**src/rtl/branch_pkg.sv**
```systemverilog
// rtl/branch_pkg.sv - shared op encoding and pipeline result record for the branch unit
package branch_pkg;

    localparam int BR_PC_WIDTH       = 8;
    localparam int BR_DATA_WIDTH     = 128;
    localparam int BR_REG_ADDR_WIDTH = 7;

    typedef enum logic [3:0] {
        NOP,
        BR,
        BRA,
        BRSL,
        BRASL,
        BI,
        BISL,
        BIZ,
        BINZ,
        BIHZ,
        BIHNZ,
        BRZ,
        BRNZ,
        BRHZ,
        BRHNZ
    } br_op_t;

    typedef struct packed {
        logic                         valid;
        logic                         taken;
        logic [BR_PC_WIDTH-1:0]       target;
        logic [0:BR_DATA_WIDTH-1]     link_data;
        logic [BR_REG_ADDR_WIDTH-1:0] reg_addr;
        logic                         wr_en;
    } br_result_t;

    function automatic logic is_link(br_op_t op);
        return (op == BRSL) || (op == BRASL) || (op == BISL);
    endfunction

endpackage

```
**src/rtl/branch_unit_pipe_if.sv**
```systemverilog
// rtl/branch_unit_pipe_if.sv - issue and writeback bundle of the pipelined branch unit
interface branch_unit_pipe_if import branch_pkg::*; #(
   parameter int PC_WIDTH       = 8,
   parameter int DATA_WIDTH     = 128,
   parameter int REG_ADDR_WIDTH = 7,
   parameter int IMM_WIDTH      = 16
) ();
   logic                      in_valid;
   br_op_t                    op;
   logic                      initial_;
   logic [REG_ADDR_WIDTH-1:0] dest_reg_addr;
   logic [0:DATA_WIDTH-1]     src_reg_a;
   logic [0:DATA_WIDTH-1]     store_reg;
   logic [IMM_WIDTH-1:0]      imm_value;
   logic                      enable_reg_write;
   logic [PC_WIDTH-1:0]       program_counter_input;
   logic                      flush_in;

   logic                      wb_valid;
   logic [0:DATA_WIDTH-1]     wb_data;
   logic [REG_ADDR_WIDTH-1:0] wb_reg_addr;
   logic                      wb_enable_reg_write;
   logic [PC_WIDTH-1:0]       program_counter_wb;
   logic                      branch_is_taken;
   logic                      disable_branch;
   logic                      squash_active;

   modport master (
      output in_valid, op, initial_, dest_reg_addr, src_reg_a, store_reg,
             imm_value, enable_reg_write, program_counter_input, flush_in,
      input  wb_valid, wb_data, wb_reg_addr, wb_enable_reg_write,
             program_counter_wb, branch_is_taken, disable_branch, squash_active
   );

   modport slave (
      input  in_valid, op, initial_, dest_reg_addr, src_reg_a, store_reg,
             imm_value, enable_reg_write, program_counter_input, flush_in,
      output wb_valid, wb_data, wb_reg_addr, wb_enable_reg_write,
             program_counter_wb, branch_is_taken, disable_branch, squash_active
   );
endinterface

```
**src/rtl/branch_stage_pipe.sv**
```systemverilog
// rtl/branch_stage_pipe.sv - DEPTH-deep register chain carrying resolved branch results
module branch_stage_pipe import branch_pkg::*; #(
   parameter int DEPTH = 2
) (
   input  logic       clock,
   input  logic       reset,
   input  logic       flush,
   input  br_result_t d,
   output br_result_t q
);
   br_result_t stage [DEPTH];

   // Flush wipes whole entries so an invalid slot never leaks stale data to writeback.
   always_ff @(posedge clock or posedge reset) begin
      if (reset) begin
         for (int i = 0; i < DEPTH; i++) stage[i] <= '0;
      end else if (flush) begin
         for (int i = 0; i < DEPTH; i++) stage[i] <= '0;
      end else begin
         stage[0] <= d;
         for (int i = 1; i < DEPTH; i++) stage[i] <= stage[i-1];
      end
   end

   assign q = stage[DEPTH-1];
endmodule

```
**src/rtl/branch_unit_pipe.sv**
```systemverilog
// rtl/branch_unit_pipe.sv - resolves branch target/condition at issue and delivers it LATENCY cycles later
module branch_unit_pipe import branch_pkg::*; #(
   parameter int PC_WIDTH       = 8,
   parameter int DATA_WIDTH     = 128,
   parameter int REG_ADDR_WIDTH = 7,
   parameter int IMM_WIDTH      = 16,
   parameter int LATENCY        = 2,
   parameter int SHADOW         = 2
) (
   input logic               clock,
   input logic               reset,
   branch_unit_pipe_if.slave bus
);
   localparam int CNT_WIDTH = (SHADOW < 1) ? 1 : $clog2(SHADOW + 1);

   logic [PC_WIDTH-1:0]           own;
   logic [PC_WIDTH-1:0]           own_next;
   logic [PC_WIDTH-1:0]           imm_pc;
   logic [PC_WIDTH-1:0]           rel_target;
   logic [PC_WIDTH-1:0]           ind_target;
   logic [PC_WIDTH+IMM_WIDTH-1:0] imm_sext;
   logic [31:0]                   word_a;
   logic [31:0]                   word_c;
   logic [15:0]                   half_c;
   logic                          word_zero;
   logic                          half_zero;
   logic                          taken;
   logic [PC_WIDTH-1:0]           target;
   logic                          accepted;
   logic [CNT_WIDTH-1:0]          squash_cnt;
   br_result_t                    res;
   br_result_t                    stage_in;
   br_result_t                    stage_out;
   logic                          unused_bits;

   // Big-endian numbering: word 0 is the most significant 32 bits of the register.
   assign word_a    = bus.src_reg_a[0:31];
   assign word_c    = bus.store_reg[0:31];
   assign half_c    = bus.store_reg[16:31];
   assign word_zero = (word_c == 32'd0);
   assign half_zero = (half_c == 16'd0);

   assign imm_sext   = {{PC_WIDTH{bus.imm_value[IMM_WIDTH-1]}}, bus.imm_value};
   assign imm_pc     = imm_sext[PC_WIDTH-1:0];
   assign own        = bus.program_counter_input - (bus.initial_ ? PC_WIDTH'(2) : PC_WIDTH'(1));
   assign own_next   = own + PC_WIDTH'(1);
   assign rel_target = own + imm_pc;
   assign ind_target = word_a[PC_WIDTH-1:0];

   always_comb begin
      taken  = 1'b0;
      target = rel_target;
      case (bus.op)
         BR, BRSL:   taken = 1'b1;
         BRA, BRASL: begin taken = 1'b1;       target = imm_pc;     end
         BI, BISL:   begin taken = 1'b1;       target = ind_target; end
         BIZ:        begin taken = word_zero;  target = ind_target; end
         BINZ:       begin taken = !word_zero; target = ind_target; end
         BIHZ:       begin taken = half_zero;  target = ind_target; end
         BIHNZ:      begin taken = !half_zero; target = ind_target; end
         BRZ:        taken = word_zero;
         BRNZ:       taken = !word_zero;
         BRHZ:       taken = half_zero;
         BRHNZ:      taken = !half_zero;
         default:    taken = 1'b0;
      endcase
   end

   always_comb begin
      res        = '0;
      res.valid  = 1'b1;
      res.taken  = taken;
      res.target = taken ? target : '0;
      if (is_link(bus.op)) begin
         res.link_data[0:31] = {{(32-PC_WIDTH){1'b0}}, own_next};
         res.reg_addr        = bus.dest_reg_addr;
         res.wr_en           = bus.enable_reg_write;
      end
   end

   assign accepted           = bus.in_valid && !bus.flush_in && (squash_cnt == '0);
   assign stage_in           = accepted ? res : '0;
   assign bus.disable_branch = accepted && taken && bus.initial_;

   // Only an accepted taken branch opens the window; drops inside it never reload.
   always_ff @(posedge clock or posedge reset) begin
      if (reset) begin
         squash_cnt <= '0;
      end else if (bus.flush_in) begin
         squash_cnt <= '0;
      end else if (accepted && taken) begin
         squash_cnt <= CNT_WIDTH'(SHADOW);
      end else if (squash_cnt != '0) begin
         squash_cnt <= squash_cnt - CNT_WIDTH'(1);
      end
   end

   branch_stage_pipe #(.DEPTH(LATENCY)) u_stage_pipe (
      .clock (clock),
      .reset (reset),
      .flush (bus.flush_in),
      .d     (stage_in),
      .q     (stage_out)
   );

   assign bus.wb_valid            = stage_out.valid;
   assign bus.branch_is_taken     = stage_out.taken;
   assign bus.program_counter_wb  = stage_out.target;
   assign bus.wb_data             = stage_out.link_data;
   assign bus.wb_reg_addr         = stage_out.reg_addr;
   assign bus.wb_enable_reg_write = stage_out.wr_en;
   assign bus.squash_active       = (squash_cnt != '0);

   assign unused_bits = ^{bus.src_reg_a[32:DATA_WIDTH-1], word_a[31:PC_WIDTH],
                          imm_sext[PC_WIDTH+IMM_WIDTH-1:PC_WIDTH]};
endmodule

```
**src/flat_wrapper.sv**
```systemverilog
// flat-port wrapper written by rule: the top's interface ports become plain ports
module branch_unit_pipe_flat import branch_pkg::*;
#(
   parameter int PC_WIDTH       = 8,
   parameter int DATA_WIDTH     = 128,
   parameter int REG_ADDR_WIDTH = 7,
   parameter int IMM_WIDTH      = 16,
   parameter int LATENCY        = 2,
   parameter int SHADOW         = 2
)
  (clock, reset, bus_in_valid, bus_op, bus_initial_, bus_dest_reg_addr, bus_src_reg_a, bus_store_reg, bus_imm_value, bus_enable_reg_write, bus_program_counter_input, bus_flush_in, bus_wb_valid, bus_wb_data, bus_wb_reg_addr, bus_wb_enable_reg_write, bus_program_counter_wb, bus_branch_is_taken, bus_disable_branch, bus_squash_active);
  branch_unit_pipe_if #(.PC_WIDTH(PC_WIDTH), .DATA_WIDTH(DATA_WIDTH), .REG_ADDR_WIDTH(REG_ADDR_WIDTH), .IMM_WIDTH(IMM_WIDTH)) bus_i ();
  input logic clock;
  input logic reset;
  input wire logic [$bits(bus_i.in_valid)-1:0] bus_in_valid;
  input wire logic [$bits(bus_i.op)-1:0] bus_op;
  input wire logic [$bits(bus_i.initial_)-1:0] bus_initial_;
  input wire logic [$bits(bus_i.dest_reg_addr)-1:0] bus_dest_reg_addr;
  input wire logic [$bits(bus_i.src_reg_a)-1:0] bus_src_reg_a;
  input wire logic [$bits(bus_i.store_reg)-1:0] bus_store_reg;
  input wire logic [$bits(bus_i.imm_value)-1:0] bus_imm_value;
  input wire logic [$bits(bus_i.enable_reg_write)-1:0] bus_enable_reg_write;
  input wire logic [$bits(bus_i.program_counter_input)-1:0] bus_program_counter_input;
  input wire logic [$bits(bus_i.flush_in)-1:0] bus_flush_in;
  output wire logic [$bits(bus_i.wb_valid)-1:0] bus_wb_valid;
  output wire logic [$bits(bus_i.wb_data)-1:0] bus_wb_data;
  output wire logic [$bits(bus_i.wb_reg_addr)-1:0] bus_wb_reg_addr;
  output wire logic [$bits(bus_i.wb_enable_reg_write)-1:0] bus_wb_enable_reg_write;
  output wire logic [$bits(bus_i.program_counter_wb)-1:0] bus_program_counter_wb;
  output wire logic [$bits(bus_i.branch_is_taken)-1:0] bus_branch_is_taken;
  output wire logic [$bits(bus_i.disable_branch)-1:0] bus_disable_branch;
  output wire logic [$bits(bus_i.squash_active)-1:0] bus_squash_active;
  assign bus_i.in_valid = bus_in_valid;
  assign bus_i.op = bus_op;
  assign bus_i.initial_ = bus_initial_;
  assign bus_i.dest_reg_addr = bus_dest_reg_addr;
  assign bus_i.src_reg_a = bus_src_reg_a;
  assign bus_i.store_reg = bus_store_reg;
  assign bus_i.imm_value = bus_imm_value;
  assign bus_i.enable_reg_write = bus_enable_reg_write;
  assign bus_i.program_counter_input = bus_program_counter_input;
  assign bus_i.flush_in = bus_flush_in;
  assign bus_wb_valid = bus_i.wb_valid;
  assign bus_wb_data = bus_i.wb_data;
  assign bus_wb_reg_addr = bus_i.wb_reg_addr;
  assign bus_wb_enable_reg_write = bus_i.wb_enable_reg_write;
  assign bus_program_counter_wb = bus_i.program_counter_wb;
  assign bus_branch_is_taken = bus_i.branch_is_taken;
  assign bus_disable_branch = bus_i.disable_branch;
  assign bus_squash_active = bus_i.squash_active;
  branch_unit_pipe #(.PC_WIDTH(PC_WIDTH), .DATA_WIDTH(DATA_WIDTH), .REG_ADDR_WIDTH(REG_ADDR_WIDTH), .IMM_WIDTH(IMM_WIDTH), .LATENCY(LATENCY), .SHADOW(SHADOW)) u_core (.clock(clock), .reset(reset), .bus(bus_i));
endmodule
```
**config.mk**
```make
export PLATFORM = asap7
export DESIGN_NAME = branch_unit_pipe_flat
export DESIGN_NICKNAME = d
export VERILOG_FILES = /design/src/rtl/branch_pkg.sv /design/src/rtl/branch_unit_pipe_if.sv /design/src/rtl/branch_stage_pipe.sv /design/src/rtl/branch_unit_pipe.sv /design/src/flat_wrapper.sv
export SDC_FILE = /design/constraint.sdc
export NUM_CORES = 1
export LEC_CHECK = 0
export BUFFER_PORTS_ARGS = -buffer_cell BUFx3_ASAP7_75t_R
export CORE_AREA = 1 1 14.3 14.5
export CORNER = TC
export CTS_CLUSTER_DIAMETER = 15
export DETAILED_ROUTE_END_ITERATION = 8
export DIE_AREA = 0 0 15.3 15.5
export HOLD_SLACK_MARGIN = 12.0
export PLACE_DENSITY = 0.76
export SYNTH_ARGS = -nofsm -noshare
export SYNTH_HDL_FRONTEND = slang
export SYNTH_SLANG_ARGS = --single-unit
```
**constraint.sdc**
```tcl
# times in ps, capacitances in fF
create_clock -name clock -period 375 [get_ports clock]
set_input_delay 75 -clock clock [delete_from_list [all_inputs] [get_ports clock]]
set_output_delay 75 -clock clock [all_outputs]
set_load 3 [all_outputs]
```
# Yosys cells after proc, flatten, opt, wreduce, memory -nomap -nowiden
# Index checks and enable logic that the tools add are counted.
# classes
addsub,4
multipliers,0
div,0
n_lt_le_gt_ge,0
n_eq_ne,14
n_shift,0
mux,11
bitwise_logic,0
n_reduce_logical,21
# ops
op,count
292-bit two-way mux,1
146-bit two-way mux,1
32-bit logical NOT,1
4-bit == test (second input constant),7
8-bit two-way mux,3
4-bit by 3-bit == test with 1-bit output (second input constant),4
16-bit logical NOT,1
8-bit case mux with 2 select lines,1
6-bit OR reduction,2
2-bit OR reduction,5
8-bit by 1-bit adder with 8-bit output (second input constant),1
8-bit adder,1
4-bit by 2-bit == test with 1-bit output (second input constant),2
2-bit two-way mux,4
8-bit subtractor,1
1-bit case mux with 5 select lines,1
4-bit by 1-bit == test with 1-bit output (second input constant),1
1-bit logical AND,4
1-bit logical NOT,3
3-bit nonzero test,1
2-bit logical NOT,1
1-bit logical OR,2
2-bit nonzero test,1
2-bit by 1-bit subtractor with 2-bit output (second input constant),1
# word_totals
register_bits,294
latch_bits,0
ram_bits,0
romBits,0
out_inout_bits,148
n_memories,0

# Logic depth before layout (Yosys ltp)
# Gate-level depths: netlist (run 1).
# depth
word_depth,7
depth_mapped,11
depth_no_buf,11

# Modules after synthesis
# From an unflattened synthesis (run 1), not the netlist that was laid out.
# hier_totals
cells_unflattened,1084
hier_area_um2,178.736
# modules_own_cells
module,n_inst,cells_each,area_per_inst_um2
branch_stage_pipe,1,912,160.409
branch_unit_pipe,1,172,18.327

# Worst setup path after synthesis (run 1)
# OpenSTA, ideal clock, no wires.
# synth_path
kind,in2reg
startpoint,input port bus_program_counter_input[0]
endpoint,register u_core.u_stage_pipe.stage[289] in the netlist's numbering
setup_ps,18.8
t_arrival_ps,391.1
slack_ps,-34.9
cell_stages,10
path_buffers,1
cell_sequence,BUFx2 -> NAND2x1 -> XOR2x2 -> FAx1 -> FAx1 -> MAJx2 -> OA211x2 -> OR3x1 -> AOI21x1 -> OA21x2
# synth_between
elab_chain_cells,6
# synth_lines
item,line_no,source
"start, declared",flat_wrapper.sv:23,input wire logic [$bits(bus_i.program_counter_input)-1:0] bus_program_counter_input;
8-bit subtractor,branch_unit_pipe.sv:45,assign own = bus.program_counter_input - (bus.initial_ ? PC_WIDTH'(2) : PC_WIDTH'(1));
8-bit adder,branch_unit_pipe.sv:47,assign rel_target = own + imm_pc;
8-bit case mux with 2 select lines,branch_unit_pipe.sv:53,case (bus.op)
8-bit two-way mux,branch_unit_pipe.sv:73,res.target = taken ? target : '0;
146-bit two-way mux,branch_unit_pipe.sv:82,assign stage_in = accepted ? res : '0;
292-bit two-way mux,branch_stage_pipe.sv:17,end else if (flush) begin
"end, declared",branch_stage_pipe.sv:11,br_result_t stage [DEPTH];
# No other way between the ends.
# A chain may end at the register's enable or synchronous reset.

# Worst setup path after layout (run 1)
# layout_path
startpoint,input port bus_store_reg[105]
endpoint,output port bus_disable_branch
# layout_between
elab_chain_cells,5
# layout_lines
item,line_no,source
"start, declared",flat_wrapper.sv:20,input wire logic [$bits(bus_i.store_reg)-1:0] bus_store_reg;
32-bit logical NOT / 16-bit logical NOT (equally long branches),"branch_unit_pipe.sv:40, branch_unit_pipe.sv:41",
"1-bit logical NOT, on equally long branches",--,
1-bit case mux with 5 select lines *,branch_unit_pipe.sv:53,
1-bit logical AND * (2 in series),branch_unit_pipe.sv:83,assign bus.disable_branch = accepted && taken && bus.initial_;
"end, declared",flat_wrapper.sv:31,output wire logic [$bits(bus_i.disable_branch)-1:0] bus_disable_branch;
# Mark *: on every way between the ends. The rest lies on a longest branch, timed or not.

==> out/metrics.yaml, run 1 <==
netlist_area_um2: 52.5
rsz0062_at_grt: "true"
firstDrtPassIters: 2
power_mw: 0.305
clk_path_buf_depth: 2
insertion_delay_ps: 59
grt_usage_pct: 5.66
pin_count: 445
crit_arrival_ps: 330
portBuffers: 100
post-route-worst-setup-slack_ps: -29.9
die_h_um: 15.5
path_max_fanout: 2
startpoint_type: "input port"
avgSynthCellArea_um2: 0.122
maxSlewHeadroom_pct: 61.7
max-cap-violations: 0
num_rows: 49
final_antenna_net_count: 0
crit_chain: "BUFx6f -> OR4x1 -> OR5x1 -> OR3x1 -> OR4x1 -> AO32x1 -> OAI21x1 -> AND3x4 -> BUFx6f"
register_area_um2: 20.5
cts_root_buf: "BUFx4"
min_period_ps: 405
gp_congestion: 0.553
busiest_layer: "M2"
cpPeakStageDelay_ps: 39
fp.dieW_um: 15.3
finalCritPeriodShare_pct: 108
start_util_pct: 30.0
drt-total-wl_mm: 1.12
hold_class: "in2reg"
sw_frac_of_total_pct: 40.7
grt_overflow: 0
route.detailed.drc: 0
yosysWarnings: 1
setup.worst_path.end_class: "primary output"
ys_seq_area_share_pct: 39.0
grt_max_degree: 29
synth_cells: 430
tns_ps: -29.9
hold_violations: 0
area_growth_pct: 20.4
setup_violations: 1
dr.first_iter.drc_count: 60
n_antenna_cell: 0
switchingPower_mw: 0.124
outcome: "finished with violations"
grt_use_m3_pct: 10.3
final_nets: 871
grt_pass1_vias: 3510
pwr-share-clk_pct: 26.8
cts_buffers: 5
combPwrFrac_pct: 39.4
cp_top_family: "simple AND/OR/NAND/NOR gates"
ys_types: 33
fillers: 880
share_seq_of_total_power_pct: 33.8
coreArea_um2: 175
drive_gt1_share_pct: 33.3
clk_pin_slew_worst_paths_ps: 28
die-area_um2: 237
cellLeakagePower_nw: 41.5
slew_viol_final: 0
p_int_mw: 0.181
clock.fmax_mhz: 2470
dp_hpwl_um: 978
required_ps: 300
viasPerCell: 5.22
clock-sinks: 54
ir_drop_mv: 1.38
cts_tree: "done"
multi_input_area_um2: 19.2
grt_use_m4_pct: 3.73
routedWlPerCell_um: 1.66
synth_seq_cells: 54
powerDensity_nw_per_um2: 4830
violations: "negative setup slack"
worstMarginPinSlew_ps: 122
worstSetupPathType: "in2out"
htreeDepth: 2
grt.m2_usage_pct: 11.7
clock_skew_ps: 3.71
pre_cts_slack_ps: -36.2
vias: 3505
grt_pass1_wl_mm: 1.72
cpMaxStageDelayCell: "OR4x1"
crit_buf_inv: 2
[final timing paths]
check                                               start  depth (start not counted)                             end  slack [ps]
min in group asynchronous                           reset                          2      u_core.u_stage_pipe.q[145]          37
hold / removal                       bus_dest_reg_addr[6]                          2  u_core.u_stage_pipe.stage[153]          30
setup / recovery                       bus_store_reg[105]                          9              bus_disable_branch         -30
max in group asynchronous                           reset                          3        u_core.u_stage_pipe.q[1]         250
setup reg to reg                     u_core.squash_cnt[0]                          3  u_core.u_stage_pipe.stage[148]         125
hold reg to reg            u_core.u_stage_pipe.stage[257]                          1      u_core.u_stage_pipe.q[111]          50
[synthesized netlist by cell type]
library cell | instances | area, um^2
BUFx2 | 151 | 11.0
DFFASRHQNx1 | 54 | 20.5
INVx1 | 42 | 1.84
NOR2x1 | 34 | 2.97
AND2x2 | 21 | 1.84
AO21x1 | 14 | 1.22
OA21x2 | 11 | 1.12
AND3x1 | 10 | 0.875
NAND2x1 | 10 | 0.875
XNOR2x2 | 10 | 1.60
OR4x1 | 9 | 0.919
XOR2x2 | 8 | 1.28
OR2x2 | 7 | 0.612
OR3x1 | 7 | 0.612
AND4x1 | 6 | 0.612
AO22x1 | 6 | 0.787
OAI21x1 | 5 | 0.583
AO32x1 | 3 | 0.350
AND5x1 | 2 | 0.233
AOI211x1 | 2 | 0.350
AOI21x1 | 2 | 0.233
FAx1 | 2 | 0.408
MAJx2 | 2 | 0.262
OA211x2 | 2 | 0.233
OR5x1 | 2 | 0.233
AND2x4 | 1 | 0.146
AO21x2 | 1 | 0.102
AO222x2 | 1 | 0.175
BUFx3 | 1 | 0.0875
OAI22x1 | 1 | 0.146
TIEHIx1 | 1 | 0.0437
TIELOx1 | 1 | 0.0437
XNOR2x1 | 1 | 0.175
[sequential cells by signal (all words and copies together), names as in the netlist]
signal / count
u_core.u_stage_pipe.q: 26
u_core.u_stage_pipe.stage: 26
u_core.squash_cnt: 2
[worst register-to-register path, stage delays in order, from the launching register on]
cell and delay [ps]:
DFFASRHQNx1 78, AND4x1 61, OA211x2 59, AND2x2 36
[cell families (layout without fill, tap and decap cells)]
group | Yosys count | count (layout) | synth area share (%)
compound gates | 48 | 48 | 10.1
buf+inv | 194 | 165 | 24.7
other cells | 2 | 174 | 0.167
simple gates | 109 | 109 | 18.9
fa+ha+maj | 4 | 4 | 1.28
xor+xnor | 19 | 19 | 5.84
flops | 54 | 54 | 39.0
[layer usage]
layer | wire length (um) | up-vias
M5 | 96 | 4
M4 | 177 | 120
M6 | 0 | 0
M2 | 384 | 1759
M7 | 0 | -
M1 | - | 1327
M3 | 458 | 295
[cell type report]
cell class / count / area share, %
sequential: 54 / 32.4
multi-input combinational: 180 / 30.5
timing repair buffer: 115 / 16.4
tie: 174 / 12.1
tap: 98 / 4.53
inverter: 42 / 2.98
clock buffer: 6 / 0.924
clock inverter: 2 / 0.254
[power groups by stage]
stage / Clock [mW] / Combinational, mW / Sequential [mW]
final: 0.0818 / 0.120 / 0.103
after global routing: 0.0896 / 0.126 / 0.103
after CTS: 0.0846 / 0.119 / 0.103
after detailed placement: 0 / 0.118 / 0.107
after global placement: 0 / 0.118 / 0.107
after floorplan: 0 / 0.109 / 0.106
[what timing repair did]
item	4_1_cts	5_1_grt
setup endpoints to repair	1	1
pin swaps	4	0
gates resized for setup	6	0
hold buffers	0	0
setup buffers	0	0
[per-stage QoR]
step,instances,util [%],hold slack (ps),area (um^2)
2_1_floorplan,602,-,53.0,60.5
3_3_place_gp,663,35.6,53.4,62.2
3_5_place_dp,663,35.6,53.6,62.2
4_1_cts,671,36.1,29.2,63.1
5_1_grt,671,36.1,26.4,63.1
6_report,671,36.1,29.9,63.1
[placed cells by master, fill, tap and decap left out, drive strengths merged, types with 7 or more instances in the layout]
master and count:
XOR2 8, INV 44, OA21 11, OR4 9
NAND2 10, OR2 7, DFFASRHQN 54, AND2 22
AO21 15, TIELO 120, TIEHI 54, OR3 7
XNOR2 11, NOR2 34, BUF 121, AND3 10
No activity file was read; power rests on OpenSTA's default activity.
==> run 2, diff against run 1 <==
ABC_AREA = 1   (was unset)
CORE_AREA = 1 1 14.2 14.4   (was 1 1 14.3 14.5)
DIE_AREA = 0 0 15.2 15.4   (was 0 0 15.3 15.5)
PLACE_DENSITY = 0.74   (was 0.76)
==> run 2 against run 1 <==
The flow now finishes without violations. Area after synthesis rose by 4.4%. Combinational power barely moved. Global-route usage rose by 0.18 points. Clock skew rose by 0.57 ps. Count of clock-buffer cells in the layout rose by 1. Clock power rose by 13%. Core utilization rose by 1.1 points. Sequential power barely moved. Sequential share of layout area fell by 0.72 points. Critical path depth fell by 1. Largest cell class unchanged.
==> out/metrics.yaml, run 2 <==
clock_skew_ps: 4.29
gp_congestion: 0.540
synth_seq_cells: 54
cellLeakagePower_nw: 40.9
netlist_area_um2: 54.8
synth_common_cells: "BUFx2 (149), INVx1 (60), DFFASRHQNx1 (54), NOR2x1 (46), AOI21x1 (19)"
finalCritPeriodShare_pct: 93.4
critical_path.startpoint: "bus_store_reg[104]"
synth_area_leader_cell: "DFFASRHQNx1"
yosys-top-cells-area: "DFFASRHQNx1 (37%), BUFx2 (20%), NOR2x1 (7.3%)"
hold_buffers: 0
cpPeakStageDelay_ps: 52
firstDrtPassIters: 2
stdcell_count: 696
layout_common_cells: "TIELOx1 (120), BUFx3 (108), INVx1 (59)"
viasPerCell: 5.21
multi_input_area_um2: 20.3
max-cap-violations: 0
fillers: 876
portBuffers: 100
dr.first_iter.drc_count: 38
setup.worst_path.end_class: "primary output"
reg2reg_slack_ps: 131
crit_chain: "BUFx3 -> OR4x1 -> OR4x1 -> OR2x2 -> OAI21x1 -> OAI21x1 -> NOR2x1 -> BUFx3"
reg2reg_depth: 4
yosysWarnings: 1
clk_pin_slew_worst_paths_ps: 31
cts_tree: "done"
htreeDepth: 2
cts_root_buf: "BUFx4"
pin_count: 445
required_ps: 300
grt_pass1_vias: 3566
die_h_um: 15.4
min_from: "bus_dest_reg_addr[5]"
min_to: "u_core.u_stage_pipe.stage[152]"
cts_buffers: 5
min_period_ps: 350
path_max_fanout: 4
powerDensity_nw_per_um2: 4870
worstSetupPathType: "in2out"
yosysMostFrequentCell: "BUFx2"
drt-total-wl_mm: 1.14
coreArea_um2: 174
ir_drop_mv: 1.20
startpoint_type: "input port"
postCtsSetupBuffers: 0
clk_path_buf_depth: 2
hold_violations: 0
start_util_pct: 31.6
fp.dieW_um: 15.2
worstMarginPinSlew_ps: 151
grt_usage_pct: 5.84
register_area_um2: 20.5
synth_cells: 460
whs_path_depth: 2
grt_overflow: 0
r2r-start: "u_core.squash_cnt[0]"
clock.fmax_mhz: 2850
ys_async_sr_fraction_pct: 100
maxSlewHeadroom_pct: 53.0
hold_class: "in2reg"
ys.flop_type: "DFFASRHQNx1"
grt_pass1_wl_mm: 1.75
die-area_um2: 234
yosysTopAreaCellShare_pct: 37.4
clock-sinks: 54
ys_types: 34
rsz0062_at_grt: "false"
drive_gt1_share_pct: 27.9
num_rows: 49
layout_commonest_cell: "TIELOx1"
r2r-end: "u_core.u_stage_pipe.stage[254]"
power_mw: 0.314
cpMaxStageDelayCell: "OR4x1"
dp_cells: 688
final_antenna_net_count: 0
ys_seq_area_share_pct: 37.4
setup_violations: 0
ctsResizeCount: 0
outcome: "finished clean"
vias: 3628
area_growth_pct: 17.9
route.detailed.drc: 0
routedWlPerCell_um: 1.63
dp_hpwl_um: 996
crit_arrival_ps: 275
grt_max_degree: 35
insertion_delay_ps: 59
final_nets: 896
avgSynthCellArea_um2: 0.119
n_antenna_cell: 0
slew_viol_final: 0
[run 2: cell count changes in the layout (fill, tap and decap cells not counted), moves of 7 or more]
| cell | change |
|---|---|
| AOI21x1 | +17 |
| OAI21x1 | +12 |
| NAND2x1 | +8 |
| NOR2x1 | +12 |
| INVx1 | +19 |
| XNOR2x2 | -7 |
[run 2: cell type report]
| class | count | share of cell area, % |
|---|---|---|
| Timing Repair Buffer | 109 | 14.9 |
| Clock buffer | 7 | 1.22 |
| Tie cell | 174 | 11.8 |
| Multi-Input combinational cell | 190 | 31.5 |
| Sequential cell | 54 | 31.7 |
| Inverter | 63 | 4.38 |
| Clock inverter | 1 | 0.158 |
| Tap cell | 98 | 4.43 |
[run 2: per-layer routing]
layer  wire, um  global-route usage (%)
M6            0                       0
M7            0                       0
M3          459                    10.5
M4          208                    4.21
M5           73                    1.73
M2          393                    12.6
[run 2: worst max-delay path: cells and delay by family]
kind	cells	cell delay (ps)
and+or+nand+nor	4	133
buffers and inverters	2	36
AOI/OAI and AO/OA	2	30
[run 2: kinds of logic after synthesis]
logic type / count (synthesis) / synth area share [%]
buffers and inverters: 214 / 25.4
AOI/OAI and AO/OA: 67 / 14.0
other: 2 / 0.160
adders and majority gates: 2 / 0.745
and+or+nand+nor: 113 / 20.0
xor gates and xnor gates: 8 / 2.34
DFF: 54 / 37.4
[run 2: per-stage QoR]
| stage | worst slack, ps | instance area (um^2) | hold WS (ps) | TNS, ps | util (%) |
|---|---|---|---|---|---|
| finish | 24.7 | 64.6 | 28.4 | 0 | 37.2 |
| CTS | 24.8 | 64.6 | 29.1 | 0 | 37.2 |
| detailed placement | -0.447 | 63.7 | 53.4 | -0.447 | 36.7 |
| global route | 16.2 | 64.6 | 27.1 | 0 | 37.2 |
| global placement | -0.328 | 63.7 | 53.3 | -0.328 | 36.7 |
| floorplan | 5.61 | 62.3 | 53.1 | 0 | - |
[run 2: how the worst max path moves through the flow]
stage                                endpoint  slack, ps  depth (start not counted)
6_report                   bus_disable_branch         25                          8
5_1_grt                    bus_disable_branch         16                          8
4_1_cts                    bus_disable_branch         25                          8
3_5_place_dp   u_core.u_stage_pipe.stage[289]       -0.4                         12
3_3_place_gp   u_core.u_stage_pipe.stage[289]       -0.3                         12
2_1_floorplan  u_core.u_stage_pipe.stage[289]          6                         11
[run 2: power by group]
| part | total (mW) | switching, mW | leakage [nW] | internal (mW) |
|---|---|---|---|---|
| sequential | 0.103 | 0.00181 | 7.71 | 0.101 |
| combinational | 0.120 | 0.0772 | 32.1 | 0.0423 |
| clock | 0.0923 | 0.0525 | 1.10 | 0.0398 |
| total | 0.314 | 0.131 | 40.9 | 0.183 |
==> run 3, diff against run 2 <==
CORE_AREA = unset   (was 1 1 14.2 14.4)
CORE_ASPECT_RATIO = 0.9   (was unset)
CORE_UTILIZATION = 50   (was unset)
DIE_AREA = unset   (was 0 0 15.2 15.4)
GPL_ROUTABILITY_DRIVEN = 0   (was unset)
MAX_ROUTING_LAYER = M5   (was unset)
PLACE_DENSITY = 0.81   (was 0.74)
SYNTH_HIERARCHICAL = 1   (was unset)
SYNTH_MINIMUM_KEEP_SIZE = 0   (was unset)
==> run 3 against run 2 <==
Sequential power grew to 6.3 times the previous value. Global-route usage is 4.2 points higher. Non-clock buffer count is 150 higher. Count of clock-buffer cells in the layout is 52 higher. Maximum frequency is 0.66% lower. Final cell count grew to 2.8 times the previous value. Via count grew to 2.7 times the previous value. Flip-flop and latch count is 240 higher. Cell area grew to 3.5 times the previous value. Critical path type unchanged. Critical endpoint unchanged. Largest power group is now clock. Highest routed layer unchanged.
==> out/metrics.yaml, run 3 <==
outcome: "finished clean"
worstSetupPathType: "in2out"
maxSlewHeadroom_pct: 22.5
crit_end: "bus_disable_branch"
ys.flop_type: "DFFASRHQNx1"
layout_common_cells: "INVx1 (328), NOR2x1 (306), DFFASRHQNx1 (294), TIEHIx1 (294), BUFx3 (238)"
pre_cts_slack_ps: -17.4
powerDensity_nw_per_um2: 7650
max-cap-violations: 0
stdcell_count: 1952
synth_area_leader_cell: "DFFASRHQNx1"
yosysTopAreaCellShare_pct: 59.1
grt_overflow: 0
netlist_area_um2: 188
worstMarginPinSlew_ps: 248
startpoint_type: "input port"
path_max_fanout: 4
setup.worst_path.end_class: "primary output"
htreeDepth: 2
cellLeakagePower_nw: 141
n_antenna_cell: 0
viasPerCell: 5.05
routed-wl-m4_um: 346
clock-sinks: 294
required_ps: 300
ys_types: 35
synth_cells: 1272
die_h_um: 20.4
ir_drop_mv: 2.92
rsz0062_at_grt: "false"
dr.first_iter.drc_count: 253
final_nets: 2094
cts_root_buf: "BUFx4"
finalCritPeriodShare_pct: 94.0
routedWlPerCell_um: 1.42
finish.instance_area_um2: 226
vias: 9866
die-area_um2: 459
reg2reg_depth: 7
grt_usage_pct: 10.0
synth_seq_cells: 294
hold_class: "in2reg"
coreArea_um2: 369
postCtsSetupBuffers: 0
dp_hpwl_mm: 2.03
ys_async_sr_fraction_pct: 100
dp_cells: 1877
top_layer_used: "M5"
synth_common_cells: "INVx1 (329), NOR2x1 (306), DFFASRHQNx1 (294), BUFx2 (150), AOI21x1 (27)"
start_util_pct: 51.0
fillers: 1705
grt_pass1_wl_mm: 4.60
portBuffers: 220
layout_commonest_cell: "INVx1"
min_period_ps: 353
firstDrtPassIters: 4
ys_seq_area_share_pct: 59.1
clk_pin_slew_worst_paths_ps: 15
cts_buffers: 35
yosysMostFrequentCell: "INVx1"
hold_violations: 0
drive_gt1_share_pct: 19.9
clock.fmax_mhz: 2840
pin_count: 445
grt_max_degree: 134
grt_pass1_vias: 9887
num_rows: 67
place_area_um2: 214
setup_violations: 0
insertion_delay_ps: 95
r2r-end: "u_core/u_stage_pipe/stage[251]"
tns_ps: 0
r2r-start: "u_core/squash_cnt[0]"
dr_wl_m3_mm: 1.38
yosysWarnings: 34
post-route-worst-setup-slack_ps: 22.4
yosys-top-cells-area: "DFFASRHQNx1 (59%), NOR2x1 (14%), INVx1 (7.6%)"
area_growth_pct: 19.8
wl_m2_um: 931
ctsResizeCount: 0
avgSynthCellArea_um2: 0.148
reg2reg_slack_ps: 95
critical_path.startpoint: "bus_store_reg[104]"
drt-total-wl_mm: 2.77
final_antenna_net_count: 0
slew_viol_final: 0
cts_tree: "done"
clock_skew_ps: 6.26
clk_path_buf_depth: 3
route.detailed.drc: 0
fp.dieW_um: 22.5
crit_arrival_ps: 278
-- run 3: report_power, final --
group          leakage (nW)  switching [mW]  internal [mW]
clock network          14.0           0.315          0.522
logic                  82.0           0.155         0.0868
registers              45.2          0.0145          0.635
-- run 3: cell families after synthesis --
family	Yosys count	synth area share [%]
AOI/OAI and AO/OA	66	4.01
and+or+nand+nor	383	18.4
adders and majority gates	3	0.286
DFF	294	59.1
other	3	0.0696
buffers and inverters	518	17.6
xor gates and xnor gates	5	0.433
-- run 3: stage by stage --
step	power, mW	util, %	hold slack (ps)
after floorplan	0.868	-	52.5
after global placement	0.894	57.9	53.1
after detailed placement	0.897	57.9	53.4
after CTS	1.73	60.9	13.3
after global routing	1.78	61.1	13.1
final	1.73	61.1	17.8
-- run 3: what timing repair did --
item / CTS / global route
hold buffers: 11 / 2
hold endpoints to repair: 50 / 29
endpoints found under the setup margin: 0 / 0
-- run 3: layer usage --
metal,vias up,track usage [%]
M1,4060,-
M2,5175,16.0
M3,513,15.9
M4,118,3.68
M5,0,2.26
M6,0,-
M7,-,-
-- run 3: worst max-delay path, stage by stage --
cell and delay, ps:
BUFx3 14, OR4x1 37, OR4x1 53, OR2x2 32, OAI21x1 14, OAI21x1 15, NOR2x1 14, BUFx3 22
-- run 3: area by class of cell --
| cell class | instances | area [um^2] | area share (%) |
|---|---|---|---|
| sequential | 294 | 111 | 49.4 |
| multi-input combinational | 457 | 43.7 | 19.3 |
| timing repair buffer | 259 | 23.7 | 10.5 |
| tie | 414 | 18.1 | 8.02 |
| inverter | 334 | 14.8 | 6.55 |
| clock buffer | 59 | 10.1 | 4.48 |
| tap | 134 | 3.91 | 1.73 |
| clock inverter | 1 | 0.0729 | 0.0323 |
-- run 3: how the worst min path moves through the flow --
| stage | start | end | slack [ps] | depth (start not counted) |
|---|---|---|---|---|
| after floorplan | u_core/u_stage_pipe/stage[156] | u_core/u_stage_pipe/q[10] | 53 | 1 |
| after global placement | u_core/u_stage_pipe/stage[212] | u_core/u_stage_pipe/q[66] | 53 | 1 |
| after detailed placement | u_core/u_stage_pipe/stage[273] | u_core/u_stage_pipe/q[127] | 53 | 1 |
| after CTS | reset | u_core/squash_cnt[0] | 13 | 4 |
| after global routing | bus_src_reg_a[101] | u_core/u_stage_pipe/stage[287] | 13 | 5 |
| final | bus_src_reg_a[98] | u_core/u_stage_pipe/stage[284] | 18 | 5 |
